[config.mk]
export PLATFORM = asap7
export DESIGN_NAME = array_tap_ctrl_flat
export DESIGN_NICKNAME = d
export VERILOG_FILES = /design/src/rtl/array_tap_ctrl_if.sv /design/src/rtl/array_tap_ctrl.sv /design/src/flat_wrapper.sv
export SDC_FILE = /design/constraint.sdc
export NUM_CORES = 1
export LEC_CHECK = 0
export BUFFER_PORTS_ARGS = -buffer_cell BUFx2_ASAP7_75t_R
export CORE_AREA = 1 1 11.2 7.4
export CORNER = WC
export DETAILED_ROUTE_END_ITERATION = 10
export DIE_AREA = 0 0 12.2 8.4
export GPL_TIMING_DRIVEN = 1
export PLACE_DENSITY_LB_ADDON = 0.12
export SYNTH_ARGS = -nofsm -noshare
export SYNTH_HDL_FRONTEND = slang
export SYNTH_SLANG_ARGS = --single-unit
[constraint.sdc]
# times in ps, capacitances in fF
create_clock -name clock -period 770 [get_ports clock]
set_input_delay 115.5 -clock clock [delete_from_list [all_inputs] [get_ports clock]]
set_output_delay 115.5 -clock clock [all_outputs]
set_load 3 [all_outputs]
[src/rtl/array_tap_ctrl_if.sv]
// array_tap_ctrl_if -- tap-side bundle for the window-position controller.
//   master : drives tapvs/tapde (the video tap) and observes the qualifiers
//   slave  : the controller; receives tapvs/tapde and drives ctlvs, ctlde,
//            col, row, win_valid, edge_l/r/t/b, line_err, frame_err
// With ARRAY_TAP_CTRL_STATS_EN defined the bundle also carries frame_cnt,
// line_err_cnt and frame_err_cnt.
interface array_tap_ctrl_if #(
  parameter int CSIZE = 12,
  parameter int RSIZE = 11
);
  logic             tapvs;
  logic             tapde;
  logic             ctlvs;
  logic             ctlde;
  logic [CSIZE-1:0] col;
  logic [RSIZE-1:0] row;
  logic             win_valid;
  logic             edge_l;
  logic             edge_r;
  logic             edge_t;
  logic             edge_b;
  logic             line_err;
  logic             frame_err;
`ifdef ARRAY_TAP_CTRL_STATS_EN
  logic [15:0]      frame_cnt;
  logic [15:0]      line_err_cnt;
  logic [15:0]      frame_err_cnt;

  modport master (
    output tapvs, tapde,
    input  ctlvs, ctlde, col, row, win_valid, edge_l, edge_r, edge_t, edge_b,
           line_err, frame_err, frame_cnt, line_err_cnt, frame_err_cnt
  );
  modport slave (
    input  tapvs, tapde,
    output ctlvs, ctlde, col, row, win_valid, edge_l, edge_r, edge_t, edge_b,
           line_err, frame_err, frame_cnt, line_err_cnt, frame_err_cnt
  );
`else
  modport master (
    output tapvs, tapde,
    input  ctlvs, ctlde, col, row, win_valid, edge_l, edge_r, edge_t, edge_b,
           line_err, frame_err
  );
  modport slave (
    input  tapvs, tapde,
    output ctlvs, ctlde, col, row, win_valid, edge_l, edge_r, edge_t, edge_b,
           line_err, frame_err
  );
`endif
endinterface

[src/rtl/array_tap_ctrl.sv]
// array_tap_ctrl -- window-centre position tracker for a SIZE x SIZE video tap.
// Follows the tap's aligned vs/de stream, tracks the column/row of the window
// centre, flags full-neighbourhood validity and per-edge borders, and checks
// line/frame geometry against VIDEO_WIDTH x VIDEO_HEIGHT.
// Ports:
//   clock : single clock
//   rst   : asynchronous, active-high reset
//   bus   : array_tap_ctrl_if.slave (tapvs/tapde in; ctlvs, ctlde, col, row,
//           win_valid, edge_l/r/t/b, line_err, frame_err out)
// All outputs are registered, one cycle after tapvs/tapde.
// Optional: define ARRAY_TAP_CTRL_STATS_EN to add frame_cnt, line_err_cnt
// and frame_err_cnt (16-bit) to the bus.
module array_tap_ctrl #(
  parameter int SIZE         = 3,
  parameter int VIDEO_WIDTH  = 1920,
  parameter int VIDEO_HEIGHT = 1080,
  parameter int CSIZE        = 12,
  parameter int RSIZE        = 11
) (
  input  logic            clock,
  input  logic            rst,
  array_tap_ctrl_if.slave bus
);
  localparam int R = (SIZE - 1) / 2;
  localparam logic [CSIZE-1:0] COL_LO   = CSIZE'(R);
  localparam logic [CSIZE-1:0] COL_HI   = CSIZE'(VIDEO_WIDTH - 1 - R);
  localparam logic [CSIZE-1:0] COL_LAST = CSIZE'(VIDEO_WIDTH - 1);
  localparam logic [CSIZE-1:0] COL_MAX  = {CSIZE{1'b1}};
  localparam logic [RSIZE-1:0] ROW_LO   = RSIZE'(R);
  localparam logic [RSIZE-1:0] ROW_HI   = RSIZE'(VIDEO_HEIGHT - 1 - R);
  localparam logic [RSIZE-1:0] ROW_CNT  = RSIZE'(VIDEO_HEIGHT);
  localparam logic [RSIZE-1:0] ROW_MAX  = {RSIZE{1'b1}};

  typedef enum logic [1:0] {IDLE = 2'd0, BLANK = 2'd1, LINE = 2'd2} state_t;

  function automatic logic [CSIZE-1:0] col_sat_inc(input logic [CSIZE-1:0] v);
    return (v == COL_MAX) ? v : v + CSIZE'(1);
  endfunction

  function automatic logic [RSIZE-1:0] row_sat_inc(input logic [RSIZE-1:0] v);
    return (v == ROW_MAX) ? v : v + RSIZE'(1);
  endfunction

  state_t           state_r;
  state_t           state_nxt_s;
  logic             ctlvs_r, ctlde_r;
  logic [CSIZE-1:0] col_r;
  logic [RSIZE-1:0] row_r;
  logic [RSIZE-1:0] line_cnt_r;   // completed lines in the current frame
  logic             win_valid_r, edge_l_r, edge_r_r, edge_t_r, edge_b_r;
  logic             line_err_r, frame_err_r;

  logic             vs_rise_s, active_s, first_s, line_end_s, line_bad_s;
  logic             frame_bad_s;
  logic [CSIZE-1:0] col_nxt_s;
  logic [RSIZE-1:0] row_nxt_s;

  // Next-state and qualifier decode. A vs rise restarts the frame and the
  // de input is then judged as if already in BLANK.
  always_comb begin
    vs_rise_s   = bus.tapvs & ~ctlvs_r;
    active_s    = bus.tapde & (vs_rise_s | (state_r != IDLE));
    first_s     = vs_rise_s | (state_r != LINE);
    col_nxt_s   = first_s ? {CSIZE{1'b0}} : col_sat_inc(col_r);
    row_nxt_s   = vs_rise_s ? {RSIZE{1'b0}} : line_cnt_r;
    line_end_s  = ~vs_rise_s & (state_r == LINE) & ~bus.tapde;
    // A saturated column can never equal the configured width.
    line_bad_s  = (col_r == COL_MAX) | (col_r != COL_LAST);
    frame_bad_s = (state_r != IDLE) & (line_cnt_r != {RSIZE{1'b0}}) &
                  (line_cnt_r != ROW_CNT);
    state_nxt_s = state_r;
    if (vs_rise_s) begin
      state_nxt_s = bus.tapde ? LINE : BLANK;
    end else begin
      case (state_r)
        IDLE:    state_nxt_s = IDLE;
        BLANK:   state_nxt_s = bus.tapde ? LINE : BLANK;
        LINE:    state_nxt_s = bus.tapde ? LINE : BLANK;
        default: state_nxt_s = IDLE;
      endcase
    end
  end

  // FSM, position counters and registered qualifiers.
  always_ff @(posedge clock or posedge rst) begin
    if (rst) begin
      state_r     <= IDLE;
      ctlvs_r     <= 1'b0;
      ctlde_r     <= 1'b0;
      col_r       <= {CSIZE{1'b0}};
      row_r       <= {RSIZE{1'b0}};
      line_cnt_r  <= {RSIZE{1'b0}};
      win_valid_r <= 1'b0;
      edge_l_r    <= 1'b0;
      edge_r_r    <= 1'b0;
      edge_t_r    <= 1'b0;
      edge_b_r    <= 1'b0;
      line_err_r  <= 1'b0;
      frame_err_r <= 1'b0;
    end else begin
      state_r     <= state_nxt_s;
      ctlvs_r     <= bus.tapvs;
      ctlde_r     <= bus.tapde;
      line_err_r  <= line_end_s & line_bad_s;
      frame_err_r <= vs_rise_s & frame_bad_s;
      win_valid_r <= active_s & (col_nxt_s >= COL_LO) & (col_nxt_s <= COL_HI) &
                     (row_nxt_s >= ROW_LO) & (row_nxt_s <= ROW_HI);
      edge_l_r    <= active_s & (col_nxt_s < COL_LO);
      edge_r_r    <= active_s & (col_nxt_s > COL_HI);
      edge_t_r    <= active_s & (row_nxt_s < ROW_LO);
      edge_b_r    <= active_s & (row_nxt_s > ROW_HI);
      if (active_s | vs_rise_s) begin
        col_r <= col_nxt_s;
      end else begin
        col_r <= col_r;
      end
      // row output only moves with a qualified pixel
      if (active_s) begin
        row_r <= row_nxt_s;
      end else begin
        row_r <= row_r;
      end
      if (vs_rise_s) begin
        line_cnt_r <= {RSIZE{1'b0}};
      end else if (line_end_s) begin
        line_cnt_r <= row_sat_inc(line_cnt_r);
      end else begin
        line_cnt_r <= line_cnt_r;
      end
    end
  end

  assign bus.ctlvs     = ctlvs_r;
  assign bus.ctlde     = ctlde_r;
  assign bus.col       = col_r;
  assign bus.row       = row_r;
  assign bus.win_valid = win_valid_r;
  assign bus.edge_l    = edge_l_r;
  assign bus.edge_r    = edge_r_r;
  assign bus.edge_t    = edge_t_r;
  assign bus.edge_b    = edge_b_r;
  assign bus.line_err  = line_err_r;
  assign bus.frame_err = frame_err_r;

`ifdef ARRAY_TAP_CTRL_STATS_EN
  function automatic logic [15:0] sat16_inc(input logic [15:0] v);
    return (v == 16'hFFFF) ? v : v + 16'd1;
  endfunction

  logic [15:0] frame_cnt_r, line_err_cnt_r, frame_err_cnt_r;

  // Event statistics: frame count wraps, error counts saturate.
  always_ff @(posedge clock or posedge rst) begin
    if (rst) begin
      frame_cnt_r     <= 16'd0;
      line_err_cnt_r  <= 16'd0;
      frame_err_cnt_r <= 16'd0;
    end else begin
      frame_cnt_r     <= vs_rise_s ? frame_cnt_r + 16'd1 : frame_cnt_r;
      line_err_cnt_r  <= (line_end_s & line_bad_s) ? sat16_inc(line_err_cnt_r)
                                                   : line_err_cnt_r;
      frame_err_cnt_r <= (vs_rise_s & frame_bad_s) ? sat16_inc(frame_err_cnt_r)
                                                   : frame_err_cnt_r;
    end
  end

  assign bus.frame_cnt     = frame_cnt_r;
  assign bus.line_err_cnt  = line_err_cnt_r;
  assign bus.frame_err_cnt = frame_err_cnt_r;
`endif
endmodule

[src/flat_wrapper.sv]
// flat-port wrapper written by rule: the top's interface ports become plain ports
module array_tap_ctrl_flat 
#(
  parameter int SIZE         = 3,
  parameter int VIDEO_WIDTH  = 1920,
  parameter int VIDEO_HEIGHT = 1080,
  parameter int CSIZE        = 12,
  parameter int RSIZE        = 11
)
  (clock, rst, bus_tapvs, bus_tapde, bus_ctlvs, bus_ctlde, bus_col, bus_row, bus_win_valid, bus_edge_l, bus_edge_r, bus_edge_t, bus_edge_b, bus_line_err, bus_frame_err);
  array_tap_ctrl_if #(.CSIZE(CSIZE), .RSIZE(RSIZE)) bus_i ();
  input  logic clock;
  input  logic rst;
  input wire logic [$bits(bus_i.tapvs)-1:0] bus_tapvs;
  input wire logic [$bits(bus_i.tapde)-1:0] bus_tapde;
  output wire logic [$bits(bus_i.ctlvs)-1:0] bus_ctlvs;
  output wire logic [$bits(bus_i.ctlde)-1:0] bus_ctlde;
  output wire logic [$bits(bus_i.col)-1:0] bus_col;
  output wire logic [$bits(bus_i.row)-1:0] bus_row;
  output wire logic [$bits(bus_i.win_valid)-1:0] bus_win_valid;
  output wire logic [$bits(bus_i.edge_l)-1:0] bus_edge_l;
  output wire logic [$bits(bus_i.edge_r)-1:0] bus_edge_r;
  output wire logic [$bits(bus_i.edge_t)-1:0] bus_edge_t;
  output wire logic [$bits(bus_i.edge_b)-1:0] bus_edge_b;
  output wire logic [$bits(bus_i.line_err)-1:0] bus_line_err;
  output wire logic [$bits(bus_i.frame_err)-1:0] bus_frame_err;
  assign bus_i.tapvs = bus_tapvs;
  assign bus_i.tapde = bus_tapde;
  assign bus_ctlvs = bus_i.ctlvs;
  assign bus_ctlde = bus_i.ctlde;
  assign bus_col = bus_i.col;
  assign bus_row = bus_i.row;
  assign bus_win_valid = bus_i.win_valid;
  assign bus_edge_l = bus_i.edge_l;
  assign bus_edge_r = bus_i.edge_r;
  assign bus_edge_t = bus_i.edge_t;
  assign bus_edge_b = bus_i.edge_b;
  assign bus_line_err = bus_i.line_err;
  assign bus_frame_err = bus_i.frame_err;
  array_tap_ctrl #(.SIZE(SIZE), .VIDEO_WIDTH(VIDEO_WIDTH), .VIDEO_HEIGHT(VIDEO_HEIGHT), .CSIZE(CSIZE), .RSIZE(RSIZE)) u_core (.clock(clock), .rst(rst), .bus(bus_i));
endmodule
* Word level (Yosys, flattened, before mapping)
Cells that the tools add are included.
Word-level totals: register bits after elaboration 45, output and inout bits 32, word-level logic and storage cells 68
Operators by class: add/subtract/negate cells 2, order comparisons 8, equal/unequal tests 8, muxes and demuxes 9, bitwise gates (word level) 23, reductions and logical operators 5
Operators by type and width (number):
- 11-bit 2-to-1 mux | 4
- 12-bit 2-to-1 mux | 2
- 1-bit AND | 16
- 12-bit by 1-bit adder with 12-bit output, second input constant | 1
- 12-bit == test, second input constant | 1
- 12-bit by 1-bit greater-or-equal comparator with 1-bit output, second input constant | 1
- 12-bit by 11-bit greater-than comparator with 1-bit output, second input constant | 1
- 12-bit by 11-bit <= comparator with 1-bit output, second input constant | 1
- 12-bit by 1-bit < comparator with 1-bit output, second input constant | 1
- 12-bit by 11-bit != test with 1-bit output, second input constant | 1
- 11-bit by 1-bit adder with 11-bit output, second input constant | 1
- 11-bit == test, second input constant | 1
- 11-bit by 1-bit greater-or-equal comparator with 1-bit output, second input constant | 1
- 11-bit greater-than comparator, second input constant | 1
- 11-bit <= comparator, second input constant | 1
- 11-bit by 1-bit < comparator with 1-bit output, second input constant | 1
- 11-bit != test, second input constant | 1
- 11-bit nonzero test | 1
- 2-bit 2-to-1 mux | 3
- 1-bit bitwise OR | 4
- 2-bit nonzero test | 2
- 1-bit inverter | 3
- 2-bit by 1-bit == test with 1-bit output, second input constant | 1
- 2-bit == test, second input constant | 1
- 4 further kinds | 4

* Logic depth before layout (Yosys ltp)
Gate-level depths: netlist (run 1).
depth in word-level cells 9, mapped depth 8

* Least setup slack after synthesis (run 1)
OpenSTA, ideal clock, no wires.
kind register to register, start point register u_core.ctlvs_r, in the netlist u_core.bus.ctlvs, end point register u_core.col_r[1], in the netlist u_core.bus.col[1], setup time 33.3 ps, arrival 404.2 ps, data required time 736.7 ps, setup slack 332.5 ps, stages on the path, launching flop included 8, buffers on the path 2, clock period less this slack 437.5 ps, path through DFFASRHQNx1 NAND2x1 AO31x2 AND2x2 BUFx2 AO21x1 AO32x1 BUFx2
On the way: longest elaborated chain between the ends 5
Ends and longest elaborated chain:
- start: declaration | RTL line array_tap_ctrl.sv:46 | logic ctlvs_r, ctlde_r;
- start signal: assignment | RTL line array_tap_ctrl.sv:102 | ctlvs_r <= bus.tapvs;
- 1-bit inverter * | RTL line array_tap_ctrl.sv:61 | vs_rise_s = bus.tapvs & ~ctlvs_r;
- 1-bit AND * | RTL line array_tap_ctrl.sv:61
- 1-bit bitwise OR | RTL line array_tap_ctrl.sv:62 | active_s = bus.tapde & (vs_rise_s | (state_r != IDLE));
- 1-bit AND | RTL line array_tap_ctrl.sv:62
- 1-bit bitwise OR | RTL line array_tap_ctrl.sv:112 | if (active_s | vs_rise_s) begin
- end signal: assignment | RTL line array_tap_ctrl.sv:90 | col_r <= {CSIZE{1'b0}};
- end signal: assignment | RTL line array_tap_ctrl.sv:113 | col_r <= col_nxt_s;
- end signal: assignment | RTL line array_tap_ctrl.sv:115 | col_r <= col_r;
- end: declaration | RTL line array_tap_ctrl.sv:47 | logic [CSIZE-1:0] col_r;
Mark *: on every way between the ends. The rest lies on a longest branch, timed or not. A chain may end at the register's enable or synchronous reset.

* Worst setup path after layout (run 1)
start point register u_core.ctlvs_r, in the netlist u_core.bus.ctlvs, end point register u_core.col_r[6], in the netlist u_core.bus.col[6]
Same word-level chain as after synthesis.

==> results.ini, run 1 <==
[yosys]
async_reset_ff_frac = 1.00
synth_top_area_cell = DFFASRHQNx1
yosys-top-cells-count = 47 x INVx1, 45 x DFFASRHQNx1, 24 x OR3x1
synth_cell_types = 28
ys.flop_type = DFFASRHQNx1
yosysSeqAreaShare = 0.469
synth_cells = 264
ys_ff_latch = 45
synth.most_common_cell = INVx1
synth_area_sq_um = 36.4
synth-warning-count = 1
synthTopCellsByArea = DFFASRHQNx1 47%, OAI21x1 5.8%, OR3x1 5.8%, INVx1 5.6%, AO21x1 4.8%
synth_top_area_frac = 0.469
synth.avg_cell_area_sq_um = 0.138

[worst_hold_path]
hold_path.class = input pin to flip-flop

[placement]
portBuffers = 35
gp_congestion = 0.553
dp_hpwl_um = 535
placed_cells = 371
pre_cts_slack_ps = 237

[power_and_ir_drop]
peakVddDrop_v = 0.00114
power_density_nw_per_um2 = 2050
pwr-share-seq = 0.444
clkPwrFrac = 0.314
combPwrFrac = 0.242
p_leak_uw = 0.443
p_int_uw = 52.6
netSwitchingPower_uw = 32.1
swShare = 0.377

[setup_path]
cp.required_ps = 825
slowest_stage = DFFASRHQNx1
endpoint_kind = flip-flop
path_delay_family = simple AND/OR/NAND/NOR gates
path_buf_inv = 0
cp_data_arrival_time_ps = 582
path_class = flip-flop to flip-flop
start_kind = flip-flop
crit_path_max_incr_delay_ps = 129
cp_cell_sequence = NAND2x1 -> AO31x2 -> AND2x2 -> AO21x1 -> AO32x1
critical_path.max_fanout = 17

[route]
drc = 0
dr.pass1.iters = 4
wire_per_inst_um = 1.84
ant_nets = 0
drt-initial-drc-count = 55
via_count = 2662
drt-total-wl_um = 696
viasPerCell = 7.02

[clock_network]
cts_hold_buf = 0
clock_path_buffers = 2
post-cts-setup-buffers = 0
clock_latency_ps = 83
postCtsResizedCells = 0
numCtsBuffers = 5
cts_max_level = 2
cts_tree = done
clock-root-buffer = BUFx2
cts_sinks = 45
cts.clk_slew.worst_paths_ps = 61

[timing]
worst_pin_slew_ps = 208
setup_viol = 0
finalSetupTns_ps = 0
setup_ws_ps = 243
rsz0062_at_grt = false
maxSlewHeadroom = 0.349
min_period_ps = 527
hold_violations = 0
drv_slew = 0
max_freq_mhz = 1900
fin_skew_ps = 8.56
period_share = 0.684
holdWs_ps = 30.9

[run]
max_cap_viol_count = 0

[floorplan]
row_count = 23
initial_core_util = 0.577
io-pin-count = 36
dieArea_sq_um = 102
die_h_um = 8.40
die_w_um = 12.2
core_sq_um = 63.0

[global_route]
grt_pass1_vias = 2213
track_usage = 0.0851
grt_max_degree = 25
grt_pass1_wl_um = 1100
overflow = 0

[cells_and_area]
instances_no_fill = 379
fillers = 372
seq_area_sq_um = 17.1
nets = 336
multi_input_area_sq_um = 15.8
syn2layout_area_growth_pct = 14.2
layout-drive-gt1-share = 0.222
antenna_cells = 0

[outcome]
status = finished, final reports clean

## final timing paths
check                             startpoint  slack [ps]              endpoint  cells past startpoint
min reg2reg                u_core.bus.row[3]          80     u_core.bus.row[3]                      1
min in group asynchronous                rst          55  u_core.bus.win_valid                      2
max in group asynchronous                rst         546  u_core.line_cnt_r[8]                      3
max reg2reg                 u_core.bus.ctlvs         243     u_core.bus.col[6]                      5
max                         u_core.bus.ctlvs         243     u_core.bus.col[6]                      5
min                                bus_tapvs          31      u_core.bus.ctlvs                      1
## per-stage QoR
| step | util | area (sq um) | power, uW |
|---|---|---|---|
| final | 0.659 | 41.6 | 85.1 |
| after detailed placement | 0.648 | 40.9 | 59.5 |
| after global placement | 0.648 | 40.9 | 59.1 |
| after global routing | 0.659 | 41.6 | 88.8 |
| after CTS | 0.659 | 41.6 | 85.8 |
| after floorplan | - | 38.3 | 55.9 |
## cell usage in the layout, fill, tap and decap left out, drive strengths merged
| cell | instances |
|---|---|
| NOR2 | 6 |
| AO21 | 20 |
| AO32 | 6 |
| AND4 | 5 |
| AND5 | 2 |
| XNOR2 | 4 |
| AOI221 | 1 |
| OR3 | 24 |
| NAND2 | 7 |
| OA211 | 4 |
| AOI21 | 5 |
| BUF | 43 |
| INV | 48 |
| AO31 | 1 |
| OAI21 | 18 |
| TIEHI | 45 |
| NOR3 | 4 |
| AO221 | 2 |
| OA21 | 10 |
| OR4 | 10 |
| AND2 | 6 |
| DFFASRHQN | 45 |
| AND3 | 8 |
| OR2 | 6 |
| OR5 | 3 |
## flip-flops by register name (all words and copies together), names as in the netlist
signal and flops:
u_core.bus.ctlvs 1, u_core.bus.row 11, u_core.bus.edge_t 1, u_core.state_r 2, u_core.line_cnt_r 11, u_core.bus.edge_b 1, u_core.bus.line_err 1, u_core.bus.edge_r 1
u_core.bus.col 12, u_core.bus.win_valid 1, u_core.bus.edge_l 1, u_core.bus.frame_err 1, u_core.bus.ctlde 1
## per-layer routing
| layer | wire length [um] | global-route usage | vias up | share of wire |
|---|---|---|---|---|
| M5 | 12 | 0.0170 | 2 | 0.017 |
| M1 | - | - | 984 | - |
| M7 | 0 | 0 | - | 0 |
| M6 | 0 | 0 | 0 | 0 |
| M4 | 88 | 0.0348 | 20 | 0.13 |
| M3 | 289 | 0.140 | 194 | 0.42 |
| M2 | 305 | 0.229 | 1462 | 0.44 |
## final cells by class
cell class                 instances  area share
inverter                          47      0.0498
tap                               46      0.0323
timing repair buffer              36      0.0631
sequential                        45       0.410
clock buffer                       7      0.0147
multi-input combinational        152       0.381
tie                               45      0.0474
clock inverter                     1     0.00175
## power groups by stage
stage,combinational [uW],clock [uW],sequential (uW)
after floorplan,17.4,0,38.5
after detailed placement,20.6,0,38.9
after global placement,20.3,0,38.9
after CTS,20.6,27.4,37.8
final,20.6,26.7,37.8
after global routing,21.8,29.0,38.1
## logic make-up after synthesis
group,Yosys count,synth area share
AND/OR/NAND/NOR,81,0.214
flip-flops,45,0.469
AO/OA/AOI/OAI,67,0.202
other,1,0.00120
XOR/XNOR,4,0.0184
buffers and inverters,66,0.0954
## worst reg2reg max path, stage delays in order (launching register included)
cell	delay, ps
DFFASRHQNx1	129
NAND2x1	119
AO31x2	93
AND2x2	82
AO21x1	41
AO32x1	37
No activity file was read; power rests on OpenSTA's default activity.
==> run 2: changes to the inputs <==
--- a/config.mk
+++ b/config.mk
@@ -6,10 +6,10 @@
 export NUM_CORES = 1
 export LEC_CHECK = 0
 export BUFFER_PORTS_ARGS = -buffer_cell BUFx2_ASAP7_75t_R
-export CORE_AREA = 1 1 11.2 7.4
+export CORE_AREA = 1 1 11.9 7.8
 export CORNER = WC
 export DETAILED_ROUTE_END_ITERATION = 10
-export DIE_AREA = 0 0 12.2 8.4
+export DIE_AREA = 0 0 12.9 8.8
 export GPL_TIMING_DRIVEN = 1
 export PLACE_DENSITY_LB_ADDON = 0.12
 export SYNTH_ARGS = -nofsm -noshare
==> constraint.sdc (replaced) <==
# times in ps, capacitances in fF
create_clock -name clock -period 440 [get_ports clock]
set_input_delay 66 -clock clock [delete_from_list [all_inputs] [get_ports clock]]
set_output_delay 66 -clock clock [all_outputs]
set_load 3 [all_outputs]
==> results.ini, run 2 (synthesis gave the netlist of run 1 again) <==
[power_and_ir_drop]
peakVddDrop_v = 0.00195  ; +72%
combPwrFrac = 0.259  ; +0.017
pwr-share-seq = 0.416  ; -0.028
p_int_uw = 97.2  ; +85%
power_density_nw_per_um2 = 3570  ; +74%
p_leak_uw = 0.489  ; +10%
clkPwrFrac = 0.325  ; +0.011
netSwitchingPower_uw = 58.8  ; +83%
swShare = 0.376  ; -0.00145

[floorplan]
initial_core_util = 0.517  ; -0.0598
core_sq_um = 70.3  ; +12%
dieArea_sq_um = 114  ; +11%
die_h_um = 8.80  ; +4.8%
io-pin-count = 36  ; unchanged
die_w_um = 12.9  ; +5.7%
row_count = 24  ; +4.3%

[route]
via_count = 2775  ; +4.2%
drt-total-wl_um = 730  ; +4.9%
dr.pass1.iters = 2  ; -2
drt-initial-drc-count = 90  ; +64%
wire_per_inst_um = 1.78  ; -2.8%
viasPerCell = 6.78  ; -3.4%
drc = 0  ; unchanged
ant_nets = 0  ; unchanged

[setup_path]
endpoint_kind = flip-flop
cp.required_ps = 494  ; -332 ps
start_kind = flip-flop
cp_data_arrival_time_ps = 487  ; -95 ps
critical_path.max_fanout = 16  ; -1
path_class = flip-flop to flip-flop

[clock_network]
clock_path_buffers = 2  ; unchanged
post-cts-setup-buffers = 0  ; unchanged
cts.clk_slew.worst_paths_ps = 41  ; -20 ps
clock-root-buffer = BUFx4
numCtsBuffers = 5  ; unchanged
clock_latency_ps = 83  ; about the same
cts_tree = done
cts_max_level = 2  ; unchanged
cts_sinks = 45  ; unchanged

[cells_and_area]
layout-drive-gt1-share = 0.285  ; +0.0631
largest_register_ffs = 12  ; unchanged
final_common_cell = BUFx2
syn2layout_area_growth_pct = 20.6
instances_no_fill = 409  ; +7.9%
antenna_cells = 0  ; unchanged
layout_common_cells = 61 x BUFx2, 46 x INVx1, 45 x DFFASRHQNx1, 45 x TIEHIx1, 24 x OR3x1
nets = 364  ; +8.3%

[timing]
period_share = 0.985  ; +0.300
drv_slew = 0  ; unchanged
maxSlewHeadroom = 0.610  ; +0.261
fin_skew_ps = 6.10  ; -2.46 ps
holdWs_ps = 4.17  ; -26.8 ps
finalSetupTns_ps = 0  ; unchanged
hold_violations = 0  ; unchanged
setup_viol = 0  ; unchanged
rsz0062_at_grt = false
min_period_ps = 433  ; -93.8 ps
max_freq_mhz = 2310  ; +22%
worst_pin_slew_ps = 125  ; -83.5 ps

[outcome]
status = finished, final reports clean

[global_route]
grt_pass1_vias = 2336  ; +5.6%
grt_max_degree = 27  ; +8.0%
track_usage = 0.0807  ; -0.00446
grt_pass1_wl_um = 1170  ; +5.6%
overflow = 0  ; unchanged

[placement]
placed_cells = 400  ; +7.8%
portBuffers = 35  ; unchanged
dp_hpwl_um = 571  ; +6.7%
gp_congestion = 0.533  ; -3.5%

[run]
max_cap_viol_count = 0  ; unchanged

[worst_hold_path]
hold_path.class = input pin to async pin

-- run 2: per-stage QoR --
step	util	setup slack [ps]	power (uW)	instance area, sq um
after floorplan	-	2.50	97.5	38.3
after global placement	0.612	14.3	107	43.1
after detailed placement	0.612	7.60	107	43.1
after CTS	0.624	3.59	157	43.9
after global routing	0.624	0.774	163	43.9
final	0.624	6.78	157	43.9
-- run 2: power groups by stage --
stage / Combinational (uW) / Sequential [uW] / Clock (uW)
floorplan: 30.2 / 67.3 / 0
global placement: 40.1 / 66.9 / 0
detailed placement: 40.3 / 67.0 / 0
CTS: 40.5 / 65.1 / 51.7
global route: 42.9 / 65.3 / 55.0
finish: 40.6 / 65.1 / 50.8
-- run 2: metal layers --
| layer | wire, um | track usage | up-vias |
|---|---|---|---|
| M7 | 0 | 0 | - |
| M6 | 0 | 0 | 0 |
| M5 | 13 | 0.0156 | 0 |
| M4 | 108 | 0.0327 | 15 |
| M3 | 286 | 0.125 | 229 |
| M2 | 321 | 0.227 | 1492 |
| M1 | - | - | 1039 |
-- run 2: worst paths after layout --
kind | from | end | slack [ps] | depth (start not counted)
worst max-delay path | u_core.bus.ctlvs | u_core.bus.edge_r | 7 | 6
worst min-delay path | rst | u_core.bus.row[4] | 4 | 2
worst max register to register | u_core.bus.ctlvs | u_core.bus.edge_r | 7 | 6
worst min register to register | u_core.bus.row[1] | u_core.bus.row[1] | 81 | 1
max in group asynchronous | rst | u_core.line_cnt_r[0] | 301 | 3
min in group clock | bus_tapvs | u_core.bus.ctlvs | 19 | 2
-- run 2: final cells by class --
type	count	area [sq um]
Timing Repair Buffer	64	4.81
Clock inverter	2	0.175
Tie cell	45	1.97
Multi-Input combinational cell	152	15.8
Sequential cell	45	17.1
Tap cell	48	1.40
Inverter	47	2.07
Fill cell	380	26.4
Clock buffer	6	0.583
-- run 2: worst max-delay path, cell delays in order, from the launching register on --
cell,delay (ps)
DFFASRHQNx1,119
AND2x4,44
BUFx5,46
OR3x1,60
OR3x1,48
OR4x1,66
AOI21x1,21
-- run 2: timing repair --
action,4_1_cts,5_1_grt
hold buffers,1,0
endpoints found under the setup margin,0,2
endpoints found under the hold margin,1,0
gates resized for setup,0,1
==> run 3: changes to the inputs <==
--- a/config.mk
+++ b/config.mk
@@ -5,13 +5,14 @@
 export SDC_FILE = /design/constraint.sdc
 export NUM_CORES = 1
 export LEC_CHECK = 0
-export BUFFER_PORTS_ARGS = -buffer_cell BUFx2_ASAP7_75t_R
-export CORE_AREA = 1 1 11.9 7.8
+export BUFFER_PORTS_ARGS = -buffer_cell BUFx3_ASAP7_75t_R
+export CORE_AREA = 1 1 12.2 8
 export CORNER = WC
 export DETAILED_ROUTE_END_ITERATION = 10
-export DIE_AREA = 0 0 12.9 8.8
+export DIE_AREA = 0 0 13.2 9
 export GPL_TIMING_DRIVEN = 1
 export PLACE_DENSITY_LB_ADDON = 0.12
+export SLEW_MARGIN = 15
 export SYNTH_ARGS = -nofsm -noshare
 export SYNTH_HDL_FRONTEND = slang
 export SYNTH_SLANG_ARGS = --single-unit
==> results.ini, run 3 (synthesis gave the netlist of run 1 again) <==
[power_and_ir_drop]
power_density_nw_per_um2 = 3530  ; -1.1%
p_leak_uw = 0.534  ; +9.2%
peakVddDrop_v = 0.00216  ; +10%

[global_route]
grt_max_degree = 26  ; -3.7%
grt_pass1_wl_um = 1200  ; +3.1%
track_usage = 0.0810  ; +0.000370
grt_pass1_vias = 2430  ; +4.0%
overflow = 0  ; unchanged

[cells_and_area]
fillers = 430  ; +13%
layout_common_cells = 46 x INVx1, 45 x DFFASRHQNx1, 45 x TIEHIx1
final_common_cell = INVx1
finish.utilization = 0.599  ; -0.0251
antenna_cells = 0  ; unchanged
layout-drive-gt1-share = 0.296  ; +0.0109
multi_input_area_sq_um = 15.8  ; about the same
nets = 371  ; +1.9%
largest_register_ffs = 12  ; unchanged
seq_area_sq_um = 17.1  ; unchanged
syn2layout_area_growth_pct = 23.6

[setup_path]
start_kind = flip-flop
critical_path.max_fanout = 4  ; -12
path_class = flip-flop to flip-flop
cp.required_ps = 524  ; +31 ps
endpoint_kind = flip-flop
cp_data_arrival_time_ps = 516  ; +29 ps

[timing]
finalSetupTns_ps = 0  ; unchanged
min_period_ps = 431  ; -2.12 ps
holdWs_ps = 6.36  ; +2.19 ps
maxSlewHeadroom = 0.522  ; -0.0885
setup_ws_ps = 8.90  ; +2.12 ps
worst_pin_slew_ps = 153  ; +28.3 ps
fin_skew_ps = 5.94  ; -0.167 ps
drv_slew = 0  ; unchanged
setup_viol = 0  ; unchanged
max_freq_mhz = 2320  ; +0.49%
rsz0062_at_grt = false
period_share = 0.980  ; -0.00483
hold_violations = 0  ; unchanged

[route]
drt-total-wl_um = 762  ; +4.4%
wire_per_inst_um = 1.82  ; +2.1%
via_count = 2763  ; -0.43%
drt-initial-drc-count = 74  ; -18%
dr.pass1.iters = 3  ; +1
ant_nets = 0  ; unchanged
drc = 0  ; unchanged
viasPerCell = 6.61  ; -2.6%

[floorplan]
die_h_um = 9  ; +2.3%
die_w_um = 13.2  ; +2.3%
row_count = 25  ; +4.2%
io-pin-count = 36  ; unchanged
initial_core_util = 0.485  ; -0.0328
dieArea_sq_um = 119  ; +4.7%
core_sq_um = 75.1  ; +6.8%

[clock_network]
clock_path_buffers = 2  ; unchanged
cts.clk_slew.worst_paths_ps = 40  ; about the same
cts_max_level = 2  ; unchanged
numCtsBuffers = 5  ; unchanged
clock_latency_ps = 84  ; about the same
cts_sinks = 45  ; unchanged
cts_tree = done
clock-root-buffer = BUFx4

[worst_hold_path]
hold_path.class = input pin to async pin

[placement]
portBuffers = 35  ; unchanged
dp_hpwl_um = 585  ; +2.5%
pre_cts_slack_ps = 12.8  ; +5.24 ps
gp_congestion = 0.546  ; +2.3%

[run]
max_cap_viol_count = 0  ; unchanged

[outcome]
status = finished, final reports clean

## run 3: worst paths after layout
kind	from	slack, ps	cells after the start	end
min	rst	6	2	u_core.bus.col[10]
max in group asynchronous	rst	295	3	u_core.bus.edge_t
min reg2reg	u_core.bus.row[2]	81	1	u_core.bus.row[2]
max reg2reg	u_core.bus.ctlvs	9	6	u_core.line_cnt_r[7]
max	u_core.bus.ctlvs	9	6	u_core.line_cnt_r[7]
min in group clock	bus_tapvs	11	2	u_core.bus.ctlvs
## run 3: final cells by class
cell class	instances	share of cell area
clock inverters	2	0.00389
multi-input cells	152	0.352
inverters	47	0.0460
flip-flops and latches	45	0.379
well taps	50	0.0324
clock buffers	6	0.0130
tie cells	45	0.0438
repair buffers	71	0.130
## run 3: routing by layer
metal,share of wire,GRT usage,vias to the layer above,routed length [um]
M6,0,0,0,0
M5,0.020,0.0210,0,15
M4,0.12,0.0287,19,91
M3,0.40,0.128,206,305
M1,-,-,1053,-
M2,0.46,0.221,1485,349
M7,0,0,-,0
## run 3: stage by stage
step | instances | total power, uW | instance area [sq um]
final | 418 | 159 | 45.0
after global routing | 418 | 165 | 45.0
after floorplan | 308 | 97.5 | 38.3
after global placement | 407 | 108 | 44.0
after detailed placement | 407 | 109 | 44.0
after CTS | 416 | 160 | 44.8
## run 3: what timing repair did
item | CTS | global route
hold buffers | 1 | 0
setup buffers | 0 | 2
setup endpoints to repair | 0 | 1
endpoints found under the hold margin | 1 | 0
resized for setup | 0 | 1
## run 3: critical path, cell delays in order, from the launching register on
cell and delay, ps:
DFFASRHQNx1 118, AND2x4 46, OR4x1 64, OR4x1 80
BUFx6f 39, OR4x1 58, AND3x1 27
## run 3: report_power, final
part / leakage (uW) / internal (uW) / total (uW) / switching [uW]
clock: 0.0120 / 19.7 / 51.4 / 31.7
sequential: 0.0844 / 61.3 / 65.0 / 3.69
combinational: 0.437 / 17.3 / 42.2 / 24.5
total: 0.534 / 98.2 / 159 / 59.9
